File: config.mk
export PLATFORM = asap7
export DESIGN_NAME = rca_writeback_queue
export DESIGN_NICKNAME = d
export VERILOG_FILES = /design/src/rtl/rca_writeback_queue_pkg.sv /design/src/rtl/rca_wb_fifo.sv /design/src/rtl/rca_writeback_queue.sv
export SDC_FILE = /design/constraint.sdc
export NUM_CORES = 1
export LEC_CHECK = 0
export BUFFER_PORTS_ARGS = -buffer_cell BUFx2_ASAP7_75t_R
export CORE_AREA = 1 1 25.4 13.5
export CORNER = BC
export DETAILED_ROUTE_END_ITERATION = 10
export DIE_AREA = 0 0 26.4 14.5
export PLACE_DENSITY = 0.86
export RECOVER_POWER = 50
export SLEW_MARGIN = 15
export SYNTH_ARGS = -nofsm -noshare
export SYNTH_HDL_FRONTEND = slang
export SYNTH_SLANG_ARGS = --single-unit
File: constraint.sdc
# times in ps, capacitances in fF
create_clock -name clk -period 662 [get_ports clk]
set_input_delay 33.1 -clock clk [delete_from_list [all_inputs] [get_ports clk]]
set_output_delay 33.1 -clock clk [all_outputs]
set_load 5 [all_outputs]
File: src/rtl/rca_writeback_queue_pkg.sv
// ============================================================================
// Module : taiga_config / taiga_types (packages)
// Brief  : Shared configuration and types for the RCA writeback queue.
// Rev    : 1.0  initial release
// ============================================================================
`default_nettype none

package taiga_config;
    localparam int NUM_WRITE_PORTS = 2;
endpackage

package taiga_types;
    import taiga_config::*;

    typedef logic [3:0] id_t;

    // Data is kept packed so one entry maps onto a single LUTRAM word.
    typedef struct packed {
        id_t                                id;
        logic [NUM_WRITE_PORTS-1:0][31:0]   data;
    } rca_wb_entry_t;
endpackage

`default_nettype wire

File: src/rtl/rca_wb_fifo.sv
// ============================================================================
// Module : rca_wb_fifo
// Brief  : DEPTH-entry LUTRAM FIFO of RCA results; storage is never reset.
// Rev    : 1.0  initial release
// ============================================================================
`default_nettype none

module rca_wb_fifo
    import taiga_types::*;
#(
    parameter int DEPTH = 4
) (
    input  logic                        clk,
    input  logic                        rst,
    input  logic                        push,
    input  logic                        pop,
    input  rca_wb_entry_t               push_data,
    output rca_wb_entry_t               pop_data,
    output logic                        full,
    output logic                        empty,
    output logic [$clog2(DEPTH):0]      count
);
    localparam int c_PTR_W = $clog2(DEPTH);
    localparam logic [c_PTR_W:0] c_FULL_CNT = DEPTH[c_PTR_W:0];

    rca_wb_entry_t          r_mem [DEPTH];
    logic [c_PTR_W-1:0]     r_head;
    logic [c_PTR_W-1:0]     r_tail;
    logic [c_PTR_W:0]       r_count;

    always_ff @(posedge clk) begin
        if (push) begin
            r_mem[r_tail] <= push_data;
        end
    end

    always_ff @(posedge clk or posedge rst) begin
        if (rst) begin
            r_head  <= '0;
            r_tail  <= '0;
            r_count <= '0;
        end else begin
            if (push) r_tail <= r_tail + 1'b1;
            if (pop)  r_head <= r_head + 1'b1;
            case ({push, pop})
                2'b10:   r_count <= r_count + 1'b1;
                2'b01:   r_count <= r_count - 1'b1;
                default: r_count <= r_count;
            endcase
        end
    end

    assign pop_data = r_mem[r_head];
    assign full     = (r_count == c_FULL_CNT);
    assign empty    = (r_count == '0);
    assign count    = r_count;

    a_no_pop_empty: assert property (@(posedge clk) disable iff (rst) !(pop && empty));

endmodule

`default_nettype wire

File: src/rtl/rca_writeback_queue.sv
// ============================================================================
// Module : rca_writeback_queue
// Brief  : Queues RCA results and retires them into the register file with
//          per-port rd filtering and lowest-port priority on duplicate rds.
// Rev    : 1.0  initial release
// ============================================================================
`default_nettype none

module rca_writeback_queue
    import taiga_config::*;
    import taiga_types::*;
#(
    parameter int DEPTH = 4
) (
    input  logic                                clk,
    input  logic                                rst,
    input  logic                                rca_done,
    input  id_t                                 rca_done_id,
    input  logic [NUM_WRITE_PORTS-1:0][31:0]    rca_done_data,
    output logic                                rca_ack,
    input  logic                                wb_grant,
    output id_t                                 rca_id_retiring,
    output logic                                rca_retired,
    input  logic [NUM_WRITE_PORTS-1:0][4:0]     rca_retired_rd_addrs,
    input  id_t  [NUM_WRITE_PORTS-1:0]          rca_id_for_rds,
    output logic [NUM_WRITE_PORTS-1:0]          rf_we,
    output logic [NUM_WRITE_PORTS-1:0][4:0]     rf_waddr,
    output logic [NUM_WRITE_PORTS-1:0][31:0]    rf_wdata,
    output logic [$clog2(DEPTH):0]              occupancy
);
    logic                           w_full;
    logic                           w_empty;
    rca_wb_entry_t                  w_push_entry;
    rca_wb_entry_t                  w_head;
    logic [NUM_WRITE_PORTS-1:0]     w_elig;

    // Gating on rst keeps a result held during reset from being acknowledged.
    assign rca_ack     = rca_done & ~w_full & ~rst;
    assign rca_retired = ~w_empty & wb_grant;

    assign w_push_entry.id   = rca_done_id;
    assign w_push_entry.data = rca_done_data;

    rca_wb_fifo #(
        .DEPTH (DEPTH)
    ) u_fifo (
        .clk       (clk),
        .rst       (rst),
        .push      (rca_ack),
        .pop       (rca_retired),
        .push_data (w_push_entry),
        .pop_data  (w_head),
        .full      (w_full),
        .empty     (w_empty),
        .count     (occupancy)
    );

    assign rca_id_retiring = w_empty ? '0 : w_head.id;

    // A port writes only if rd is non-zero and this ID is still its latest writer.
    for (genvar i = 0; i < NUM_WRITE_PORTS; i++) begin : g_port
        assign rf_waddr[i] = rca_retired_rd_addrs[i];
        assign rf_wdata[i] = w_head.data[i];
        assign w_elig[i]   = rca_retired & (rca_retired_rd_addrs[i] != 5'd0)
                           & (rca_id_for_rds[i] == rca_id_retiring);
    end

    always_comb begin
        rf_we = w_elig;
        for (int i = 1; i < NUM_WRITE_PORTS; i++) begin
            for (int j = 0; j < i; j++) begin
                if (w_elig[j] && (rca_retired_rd_addrs[j] == rca_retired_rd_addrs[i])) begin
                    rf_we[i] = 1'b0;
                end
            end
        end
    end

    a_no_ack_full: assert property (@(posedge clk) disable iff (rst) !(rca_ack && w_full));

endmodule

`default_nettype wire

=== Word-level counts from Yosys, hierarchy flattened ===
Memory sizes are Yosys's and may differ from the RTL's.
Cells that the tools add are included.

* Input port bits: 90
* Flip-flop bits (word level): 7
* Memory bits (writable): 272
* Output and inout port bits: 85
* Memories: 1
* Word-level logic and storage cells: 34

{| class="wikitable"
|+ Memory list
! name !! depth !! width !! rd ports !! clocked after Yosys merged registers in !! write ports !! RTL line !! text
|-
| u_fifo.r_mem || 4 || 68 || 1 || 0 || 1 || rca_wb_fifo.sv:26 || <nowiki>rca_wb_entry_t r_mem [DEPTH];</nowiki>
|}

* Reduce and logical (&&, ||, !) cells: 5
* Eq/ne operators: 6
* Add/subtract/negate cells: 4
* Bitwise operators: 10
* Muxes and demuxes: 5

{| class="wikitable"
|+ Operators with widths
! kind !! number
|-
| nonzero test 5 bit || 2
|-
| == test 4 bit || 2
|-
| bitwise AND 1 bit || 7
|-
| case mux 3 bit (2 select lines) || 1
|-
| == test 5 bit || 1
|-
| adder 2 x 1 -> 2 bit, second input constant || 2
|-
| 2-to-1 mux 4 bit || 1
|-
| adder 3 x 1 -> 3 bit, second input constant || 1
|-
| == test 3 bit, second input constant || 1
|-
| zero test 3 bit || 1
|-
| 2-to-1 mux 1 bit || 3
|-
| inverter 1 bit || 3
|-
| subtractor 3 x 1 -> 3 bit, second input constant || 1
|-
| == test 2 x 1 -> 1 bit, second input constant || 1
|-
| == test 2 bit, second input constant || 1
|-
| nonzero test 2 bit || 1
|-
| logical AND 1 bit || 1
|}

=== Depth between registers and ports, before layout ===
Gate-level depths: netlist (run 1).

* Depth in word-level cells: 7
* Gate-level depth with buffers: 9
* Depth with buffers taken out: 7

=== Cells and area by module ===
Synthesis (run 1) repeated with hierarchy kept, for this count alone.

* Cells, all modules: 1,415
* Area, all modules: 190.721 µm²

{| class="wikitable"
|+ By module, submodules not included
! module !! times used !! cells each !! area each (µm²) !! sequential area each (µm²)
|-
| rca_wb_fifo || 1 || 1,369 || 185.808 || 81.969
|-
| rca_writeback_queue || 1 || 46 || 4.913 || 0.000
|}

=== Worst setup path after synthesis (run 1) ===
Ideal clock, no wire load.

* Path kind: register to output
* Start: reg u_fifo.r_count[0] (netlist: u_fifo.count[0])
* End: out rf_we[1]
* Cell stages (with the launch flop): 7
* Path buffers: 0
* Required time: 628.9 ps
* Slack: 417.8 ps
* Arrival time: 211.1 ps
* Path through: DFFASRHQNx1 AND3x1 AOI211x1 AO222x2 OR5x1 OR3x1 OA21x2

* Cells in the longest elaborated chain, start to end: 7

{| class="wikitable"
|+ Ends and longest elaborated chain
! item !! RTL line !! text
|-
| start: declaration || rca_wb_fifo.sv:29 || <nowiki>logic [c_PTR_W:0] r_count;</nowiki>
|-
| start signal: assignment || rca_wb_fifo.sv:46 || <nowiki>2'b10: r_count <= r_count + 1'b1;</nowiki>
|-
| start signal: assignment || rca_wb_fifo.sv:47 || <nowiki>2'b01: r_count <= r_count - 1'b1;</nowiki>
|-
| start signal: assignment || rca_wb_fifo.sv:48 || <nowiki>default: r_count <= r_count;</nowiki>
|-
| zero test 3 bit * || rca_wb_fifo.sv:55 || <nowiki>assign empty = (r_count == '0);</nowiki>
|-
| branches (longest 5 deep; another with 2-to-1 mux 4 bit) || -- ||
|-
| 2-to-1 mux 1 bit * || rca_writeback_queue.sv:72 || <nowiki>if (w_elig[j] && (rca_retired_rd_addrs[j] == rca_retired_rd_addrs[i])) begin</nowiki>
|-
| end: declaration || rca_writeback_queue.sv:26 || <nowiki>output logic [NUM_WRITE_PORTS-1:0] rf_we,</nowiki>
|}

Every way passes the cells marked *.

=== Final worst setup path (run 1) ===
* Start: reg u_fifo.r_count[1] (netlist: u_fifo.count[1])
* End: mem u_fifo.r_mem[0][65] in the netlist's numbering

* Cells in the longest elaborated chain, start to end: 6

{| class="wikitable"
|+ Ends and longest elaborated chain
! item !! RTL line !! text
|-
| == test 3 bit || rca_wb_fifo.sv:54 || <nowiki>assign full = (r_count == c_FULL_CNT);</nowiki>
|-
| inverter 1 bit || rca_writeback_queue.sv:38 || <nowiki>assign rca_ack = rca_done & ~w_full & ~rst;</nowiki>
|-
| bitwise AND 1 bit (2 in series) || rca_writeback_queue.sv:38 ||
|-
| 2-to-1 mux 1 bit || rca_wb_fifo.sv:32 || <nowiki>if (push) begin</nowiki>
|-
| 2-to-1 mux 1 bit (implied by the code) || rca_wb_fifo.sv:33 || <nowiki>r_mem[r_tail] <= push_data;</nowiki>
|-
| end: declaration || rca_wb_fifo.sv:26 ||
|}

Every way passes these cells.

==> results of run 1 <==
## cells in the mapped netlist, drive strengths merged
| master | instances |
|---|---|
| BUF | 119 |
| AND3 | 7 |
| AO21 | 341 |
| AO22 | 1 |
| OAI22 | 1 |
| OR3 | 1 |
| NAND2 | 72 |
| NOR2 | 275 |
| AO221 | 1 |
| OR5 | 4 |
| INV | 87 |
| TIEHI | 1 |
| AOI22 | 1 |
| NAND3 | 1 |
| DFFASRHQN | 7 |
| NOR3 | 1 |
| DFFHQN | 272 |
| OA221 | 1 |
| XOR2 | 5 |
| OR2 | 65 |
| AND2 | 10 |
| AND4 | 2 |
| AOI21 | 1 |
| OAI21 | 68 |
| OR4 | 1 |
| OA211 | 74 |
| AO222 | 2 |
| AOI211 | 1 |
| AO211 | 2 |
| OA21 | 3 |
| XNOR2 | 9 |
## cells by family after synthesis
| kind of cell | count (synthesis) |
|---|---|
| DFF | 279 |
| buffers and inverters | 206 |
| xor gates and xnor gates | 14 |
| other | 1 |
| and+or+nand+nor | 439 |
| AOI/OAI and AO/OA | 497 |
## layer usage
| metal | wire [um] | GRT usage (%) | vias up |
|---|---|---|---|
| M2 | 1480 | 28.7 | 6922 |
| M4 | 392 | 2.82 | 141 |
| M7 | 0 | 0 | - |
| M1 | - | - | 5175 |
| M6 | 0 | 0 | 0 |
| M3 | 1590 | 21.0 | 830 |
| M5 | 115 | 2.08 | 0 |
## power by group
group	internal (mW)	total, mW	switching (mW)
Clock	0.210	0.427	0.217
Sequential	1.25	1.53	0.283
Combinational	1.02	2.04	1.02
Total	2.48	3.99	1.52
## flip-flops by register name (all words and copies together), names as in the netlist
name	cells
u_fifo.r_head	2
u_fifo.r_mem	272
u_fifo.r_tail	2
u_fifo.count	3
## final timing paths
kind | start | to | slack (ps)
worst max register to register | u_fifo.count[1]$_DFFE_PP0P_ | u_fifo.r_mem[0][65]$_DFFE_PP_ | 133
worst max-delay path | u_fifo.count[1]$_DFFE_PP0P_ | u_fifo.r_mem[0][65]$_DFFE_PP_ | 133
worst min-delay path | rca_done_data[9] | u_fifo.r_mem[1][9]$_DFFE_PP_ | 6
max in group asynchronous | rst | u_fifo.count[2]$_DFFE_PP0P_ | 608
worst min register to register | u_fifo.r_mem[1][34]$_DFFE_PP_ | u_fifo.r_mem[1][34]$_DFFE_PP_ | 49
min in group asynchronous | rst | u_fifo.count[1]$_DFFE_PP0P_ | 14
## cell type report
class                      instances  area, um^2
clock inverter                     2       0.190
inverter                          87        3.83
tap                               92        2.68
timing repair buffer             327        24.3
clock buffer                      22        5.10
multi-input combinational        950        89.9
sequential                       279        82.0
tie                                7       0.306
fill                            1395        94.1
## stage by stage
stage | hold WS, ps | util (%) | instances | area (um^2)
floorplan | 30.5 | - | 1442 | 186
global placement | 43.3 | 63.7 | 1598 | 193
detailed placement | 43.4 | 63.7 | 1598 | 193
CTS | 0.893 | 68.9 | 1764 | 208
global route | 3.33 | 68.9 | 1766 | 208
finish | 6.37 | 68.9 | 1766 | 208
## critical path: stages (launching register included)
cell and delay, ps:
DFFASRHQNx1 60, NAND2x1 17, OA211x2 36, AND3x1 225, BUFx3 89, NOR2x1 18, AO21x1 19
==> out/results.tsv, run 1 <==
metric	value	unit
setup-violations-final	0	
clockBufferDepth	3	
cp_max_fo	87	
finalHoldViolCount	0	
drt_iter0_markers	300	
hold_depth	4	
tightest_slew	626	ps
max_freq	1890	MHz
synthXorXnorAreaFrac	1.21	%
first_pass_iters	4	
root_buffer	BUFx8	
synthesis.area	186	um^2
leakage	123	nW
irDropWorstVdd	4.69	mV
critPathArrivalTime	590	ps
path_clk_slew	19	ps
rows	46	
finalSetupTns	0	ps
rsz0062_at_grt	no	
yosys-top-cells-area	DFFHQNx1, AO21x1, NOR2x1, OA211x2, OAI21x1	
total_power	3.99	mW
ios	175	
track_usage	11.2	%
synth_top_area_cell	DFFHQNx1	
period_needed	529	ps
synth_comb_area_leader	compound AO/OA/AOI/OAI gates	
start_kind	register	
place_worst_setup_slack	269	ps
seq_area_frac_synth	44.2	%
fin_ws	133	ps
htreeDepth	1	
synthDistinctLibCells	37	
avgSynthCellArea	0.129	um^2
hold_class	input pin to register	
die_h	14.5	um
ys_warn_count	1	
synth-simple-area-share	21.0	%
hpwl	2.16	mm
die_area	383	um^2
first_global_vias	12118	
grt_max_degree	125	
post_drt_wl_per_cell	2.03	um
hold_buffers	142	
crit_required	722	ps
drv_slew	176	
rr_worst_depth	6	
cap_violations	2	
antennaDiodeCount	0	
cts_resized	0	
viasPerCell	7.40	
portBuffers	174	
place_congestion	0.551	
cts_sinks	279	
cts_tree	built	
violations	capacitance limit, slew limit	
synthCells	1436	
p_per_area	19200	nW/um^2
finalWirelength	3.58	mm
yosysTopAreaCellShare	42.7	%
fin_skew	6.40	ps
drive_gt1_share	31.4	%
dieWidth	26.4	um
synth_seq_cells	279	
final_common_cell	AO21x1	
nNetsFinal	1756	
clock_latency	64	ps
drc	0	
synthToLayoutAreaGrowth	12.2	%
layout_common_cells	AO21x1, BUFx2, NOR2x1, DFFHQNx1, INVx1	
start_util	61.4	%
overflow	0	
grt_pass1_wl	5.80	mm
synth-compound-area-share	26.2	%
synthAdderAreaFrac	0	%
antenna_left	0	
crit_path_end_kind	register	
timing.slew.headroom	-95.7	%
route.vias.total	13068	
fin_crit_sh	79.9	%
cts_made_buffers	14	
status	complete, but fails checks	
crit_type	register to register	
core-area	302	um^2
cts_setup_buffers	0	
No activity file was read; power rests on OpenSTA's default activity.
==> run 2: changes to the inputs <==
Settings changed: CORE_AREA 1 1 25.4 13.5 to 1 1 27.6 14.6, DIE_AREA 0 0 26.4 14.5 to 0 0 28.6 15.6, PLACE_DENSITY 0.86 to 0.77.
Clock period 662 ps to 480 ps, I/O delays scaled along.
==> out/results.tsv, run 2 (synthesis results as in run 1) <==
metric	value	unit
status	complete, but fails checks	
violations	capacitance limit, slew limit	
antenna_left	0	
portBuffers	174	
die_area	446	um^2
crit_path_end_kind	register	
drive_gt1_share	36.2	%
path_clk_slew	17	ps
cts_sinks	279	
dieWidth	28.6	um
p_seq_share	36.8	%
grt_max_degree	87	
place_worst_setup_slack	123	ps
cts_setup_buffers	0	
setup-violations-final	0	
hpwl	2.22	mm
crit_required	542	ps
cp_max_fo	54	
track_usage	9.89	%
drt_iter0_markers	332	
p_switching	2.12	mW
start_util	51.8	%
overflow	0	
drv_slew	99	
finalHoldViolCount	0	
place_inst	1640	
fin_cells	1925	
clock_latency	64	ps
start_kind	register	
core-area	359	um^2
grt_pass1_wl	5.97	mm
max_freq	2220	MHz
viasPerCell	6.96	
m3RoutedLength	1.76	mm
timing.slew.headroom	-21.5	%
fin_crit_sh	93.6	%
antennaDiodeCount	0	
fin_skew	5.42	ps
total_power	5.71	mW
post_drt_wl_per_cell	1.94	um
ios	175	
clockPowerShare	12.1	%
period_needed	449	ps
finalWirelength	3.73	mm
finalSetupTns	0	ps
nNetsFinal	1881	
htreeDepth	1	
root_buffer	BUFx8	
layout_common_cells	BUFx2, AO21x1, NOR2x1, DFFHQNx1, INVx1	
critPathArrivalTime	512	ps
rsz0062_at_grt	no	
rows	50	
wl_m2	1.50	mm
cts_tree	built	
fin_ws	30.5	ps
m4_length	354	um
leakage	130	nW
tightest_slew	389	ps
final_common_cell	BUFx2	
place_congestion	0.531	
route.vias.total	13400	
first_pass_iters	4	
synthToLayoutAreaGrowth	18.4	%
cap_violations	1	
combPwrFrac	51.2	%
largest_register_ffs	272	
p_per_area	26000	nW/um^2
netSwitchingFraction	37.1	%
irDropWorstVdd	7.80	mV
crit_type	register to register	
cts_made_buffers	14	
top_register	u_fifo.r_mem	
first_global_vias	12480	
drc	0	
die_h	15.6	um
clockBufferDepth	3	
hold_class	input pin to register	
p_int	3.59	mW
## run 2: cell count changes in the layout (fill, tap and decap cells not counted), moves of 2 or more
cell | previous run | this run
BUFx4f | 5 | 0
BUFx12 | 0 | 3
BUFx6f | 2 | 5
BUFx2 | 319 | 444
BUFx24 | 0 | 3
BUFx3 | 7 | 5
## run 2: area by class of cell
cell class                 count  area [um^2]
fill                        1767          139
multi-input combinational    950         89.9
sequential                   279         82.0
timing repair buffer         452         33.4
clock buffer                  23         6.53
inverter                      87         3.85
tap                          126         3.67
tie                            7        0.306
clock inverter                 1       0.0729
## run 2: layer usage
| layer | GRT usage, % | up-vias | part of all wire, % |
|---|---|---|---|
| M3 | 19.8 | 707 | 47 |
| M2 | 24.0 | 7125 | 40 |
| M1 | - | 5425 | - |
| M6 | 0 | 0 | 0 |
| M7 | 0 | - | 0 |
| M5 | 1.68 | 0 | 3.1 |
| M4 | 2.63 | 143 | 9.5 |
## run 2: final timing paths
check | start | to | depth (start not counted) | slack (ps)
max reg2reg | u_fifo.count[0]$_DFFE_PP0P_ | u_fifo.r_mem[3][50]$_DFFE_PP_ | 7 | 31
min reg2reg | u_fifo.r_mem[1][33]$_DFFE_PP_ | u_fifo.r_mem[1][33]$_DFFE_PP_ | 2 | 49
max in group asynchronous | rst | u_fifo.r_tail[1]$_DFFE_PP0P_ | 6 | 451
max | u_fifo.count[0]$_DFFE_PP0P_ | u_fifo.r_mem[3][50]$_DFFE_PP_ | 7 | 31
min in group asynchronous | rst | u_fifo.count[2]$_DFFE_PP0P_ | 6 | 11
min | rca_done_id[2] | u_fifo.r_mem[2][66]$_DFFE_PP_ | 4 | 2
## run 2: power by group through the flow
stage	registers, mW	clock network, mW	logic, mW
6_report	2.10	0.690	2.92
5_1_grt	2.12	0.718	3.03
4_1_cts	2.10	0.695	2.89
3_5_place_dp	2.13	0	2.75
3_3_place_gp	2.13	0	2.73
2_1_floorplan	2.09	0	2.37
## run 2: metrics by stage
| stage | hold WS [ps] | area (um^2) | utilization [%] |
|---|---|---|---|
| 2_1_floorplan | 21.4 | 186 | - |
| 3_3_place_gp | 34.0 | 195 | 54.3 |
| 3_5_place_dp | 35.0 | 195 | 54.3 |
| 4_1_cts | 0.0298 | 220 | 61.2 |
| 5_1_grt | 0.170 | 220 | 61.3 |
| 6_report | 2.07 | 220 | 61.3 |
## run 2: timing repair
action                    4_1_cts  5_1_grt
resized for setup               0        0
hold endpoints to repair      281       26
hold buffers                  251       10
## run 2: worst max-delay path, cell delays in order (launching register included)
cell and delay, ps:
DFFASRHQNx1 60, NAND2x1 19, OA211x2 36, AND3x1 156, BUFx2 85, NOR2x1 16, AO21x1 18, BUFx2 14
==> run 3: changes to the inputs <==
Settings changed: ABC_AREA set to 1, CAP_MARGIN set to 10, CELL_PAD_IN_SITES_DETAIL_PLACEMENT set to 1, CELL_PAD_IN_SITES_GLOBAL_PLACEMENT set to 1, CORE_AREA 1 1 27.6 14.6 to 1 1 30.7 16.1, DIE_AREA 0 0 28.6 15.6 to 0 0 31.7 17.1, PLACE_DENSITY 0.77 to not set, PLACE_DENSITY_LB_ADDON set to 0.1.
==> out/results.tsv, run 3 <==
metric	value	unit
largest_register_ffs	272	
start_kind	register	
track_usage	9.05	%
clockBufferDepth	3	
synthAdderAreaFrac	0	%
irDropWorstVdd	6.16	mV
portBuffers	174	
synth_common_cells	AO21x1, DFFHQNx1, NOR2x1	
synthXorXnorAreaFrac	0.877	%
first_global_vias	12900	
p_per_area	26000	nW/um^2
synth-compound-area-share	28.0	%
synth_top_area_cell	DFFHQNx1	
viasPerCell	6.96	
ys_warn_count	1	
critPathArrivalTime	479	ps
first_pass_iters	4	
cts_resized	0	
netSwitchingFraction	37.9	%
hold_class	input pin to register	
m4_length	219	um
synthesis.area	183	um^2
fin_cells	1923	
finalSetupTns	0	ps
synthDistinctLibCells	29	
die_h	17.1	um
fin_skew	6.97	ps
antenna_left	0	
cp_max_fo	58	
layout_common_cells	AO21x1, BUFx2, DFFHQNx1, NOR2x1, NAND2x1	
finalHoldViolCount	0	
root_buffer	BUFx8	
synthCells	1406	
drive_gt1_share	32.4	%
nNetsFinal	1867	
status	complete, but fails checks	
place_worst_setup_slack	179	ps
final_util	49.2	%
antennaDiodeCount	0	
finalWirelength	4.16	mm
seq_area_frac_synth	44.8	%
leakage	124	nW
rows	55	
synthToLayoutAreaGrowth	18.4	%
synth-simple-area-share	19.7	%
top_register	u_fifo.r_mem	
yosysTopAreaCellShare	43.4	%
ios	175	
synth_comb_area_leader	compound AO/OA/AOI/OAI gates	
setup-violations-final	0	
hold_buffers	268	
crit_required	537	ps
p_seq_share	36.2	%
rsz0062_at_grt	no	
fin_ws	58.0	ps
crit_type	register to register	
yosys-top-cells-area	DFFHQNx1, AO21x1, NOR2x1, NAND2x1, OA21x2	
avgSynthCellArea	0.130	um^2
violations	capacitance limit, slew limit	
grt_pass1_wl	6.55	mm
synth_ff_type	DFFHQNx1	
wl_m2	1.96	mm
p_int	3.50	mW
synthMostInstantiatedCell	AO21x1	
path_clk_slew	15	ps
drv_slew	115	
m3RoutedLength	1.84	mm
max_freq	2370	MHz
hpwl	2.48	mm
place_congestion	0.543	
final_common_cell	AO21x1	
p_switching	2.13	mW
cts_sinks	279	
period_needed	422	ps
synth_seq_cells	279	
cap_violations	2	
cts_made_buffers	15	
clock_latency	65	ps
cts_tree	built	
tightest_slew	416	ps
crit_path_end_kind	register	
fin_crit_sh	87.9	%
ys_async_sr_fraction	2.51	%
htreeDepth	1	
timing.slew.headroom	-30.1	%
cts_setup_buffers	0	
route.vias.total	13392	
grt_max_degree	148	
dieWidth	31.7	um
core-area	440	um^2
post_drt_wl_per_cell	2.16	um
clockPowerShare	11.2	%
start_util	41.6	%
overflow	0	
drc	0	
drt_iter0_markers	260	
die_area	542	um^2
place_inst	1627	
combPwrFrac	52.6	%
## run 3: changes by cell type after synthesis, moves of 60 or more
cell and change:
AO21x1 +119, NAND2x1 +88, OA211x2 -74, OA21x2 +67, OR2x2 -63, INVx1 -60
## run 3: worst paths after layout
check,startpoint,end,depth (start not counted),slack [ps]
worst min register to register,u_fifo.r_mem[0][15]$_DFFE_PP_,u_fifo.r_mem[0][15]$_DFFE_PP_,2,45
min in group asynchronous,rst,u_fifo.count[0]$_DFFE_PP0P_,6,13
worst max-delay path,u_fifo.count[0]$_DFFE_PP0P_,u_fifo.r_mem[0][2]$_DFFE_PP_,9,58
max in group asynchronous,rst,u_fifo.r_tail[1]$_DFFE_PP0P_,6,448
worst min-delay path,rca_done_data[2],u_fifo.r_mem[2][2]$_DFFE_PP_,4,3
worst max register to register,u_fifo.count[0]$_DFFE_PP0P_,u_fifo.r_mem[0][2]$_DFFE_PP_,9,58
## run 3: critical path: stages (launching register included)
cell	delay, ps
DFFASRHQNx1	54
NAND2x2	19
INVx1	13
AOI21x1	24
INVx2	12
OR3x1	151
BUFx3	71
NAND2x1	14
OA21x2	17
BUFx2	13
## run 3: power by group through the flow
stage          clock, mW  combinational [mW]  sequential, mW
2_1_floorplan          0                2.38            2.04
3_3_place_gp           0                2.78            2.07
3_5_place_dp           0                2.80            2.07
4_1_cts            0.640                2.97            2.04
5_1_grt            0.662                3.10            2.07
6_report           0.631                2.97            2.04
## run 3: metal layers
metal	track usage, %	share of wire, %
M2	23.5	47
M5	1.92	3.3
M7	0	0
M3	17.0	44
M4	1.88	5.3
M6	0	0
## run 3: cells by family (layout without fill, tap and decap cells)
family	after synthesis	count (layout)
flip-flops	279	279
AO/OA/AOI/OAI	562	562
AND/OR/NAND/NOR	408	408
XOR/XNOR	10	10
other	1	7
buffers and inverters	146	519
## run 3: metrics by stage
step / power [mW] / cell area (um^2) / hold WS [ps]
2_1_floorplan: 4.42 / 183 / 18.4
3_3_place_gp: 4.85 / 192 / 33.6
3_5_place_dp: 4.87 / 192 / 33.6
4_1_cts: 5.65 / 217 / 0.0471
5_1_grt: 5.83 / 217 / 0.218
6_report: 5.64 / 217 / 2.90
## run 3: cell type report
class | count | area, um^2
fill | 3062 | 224
multi-input combinational | 980 | 88.7
sequential | 279 | 82.0
timing repair buffer | 462 | 34.3
clock buffer | 22 | 5.54
tap | 138 | 4.02
inverter | 32 | 1.46
tie | 7 | 0.306
clock inverter | 3 | 0.262
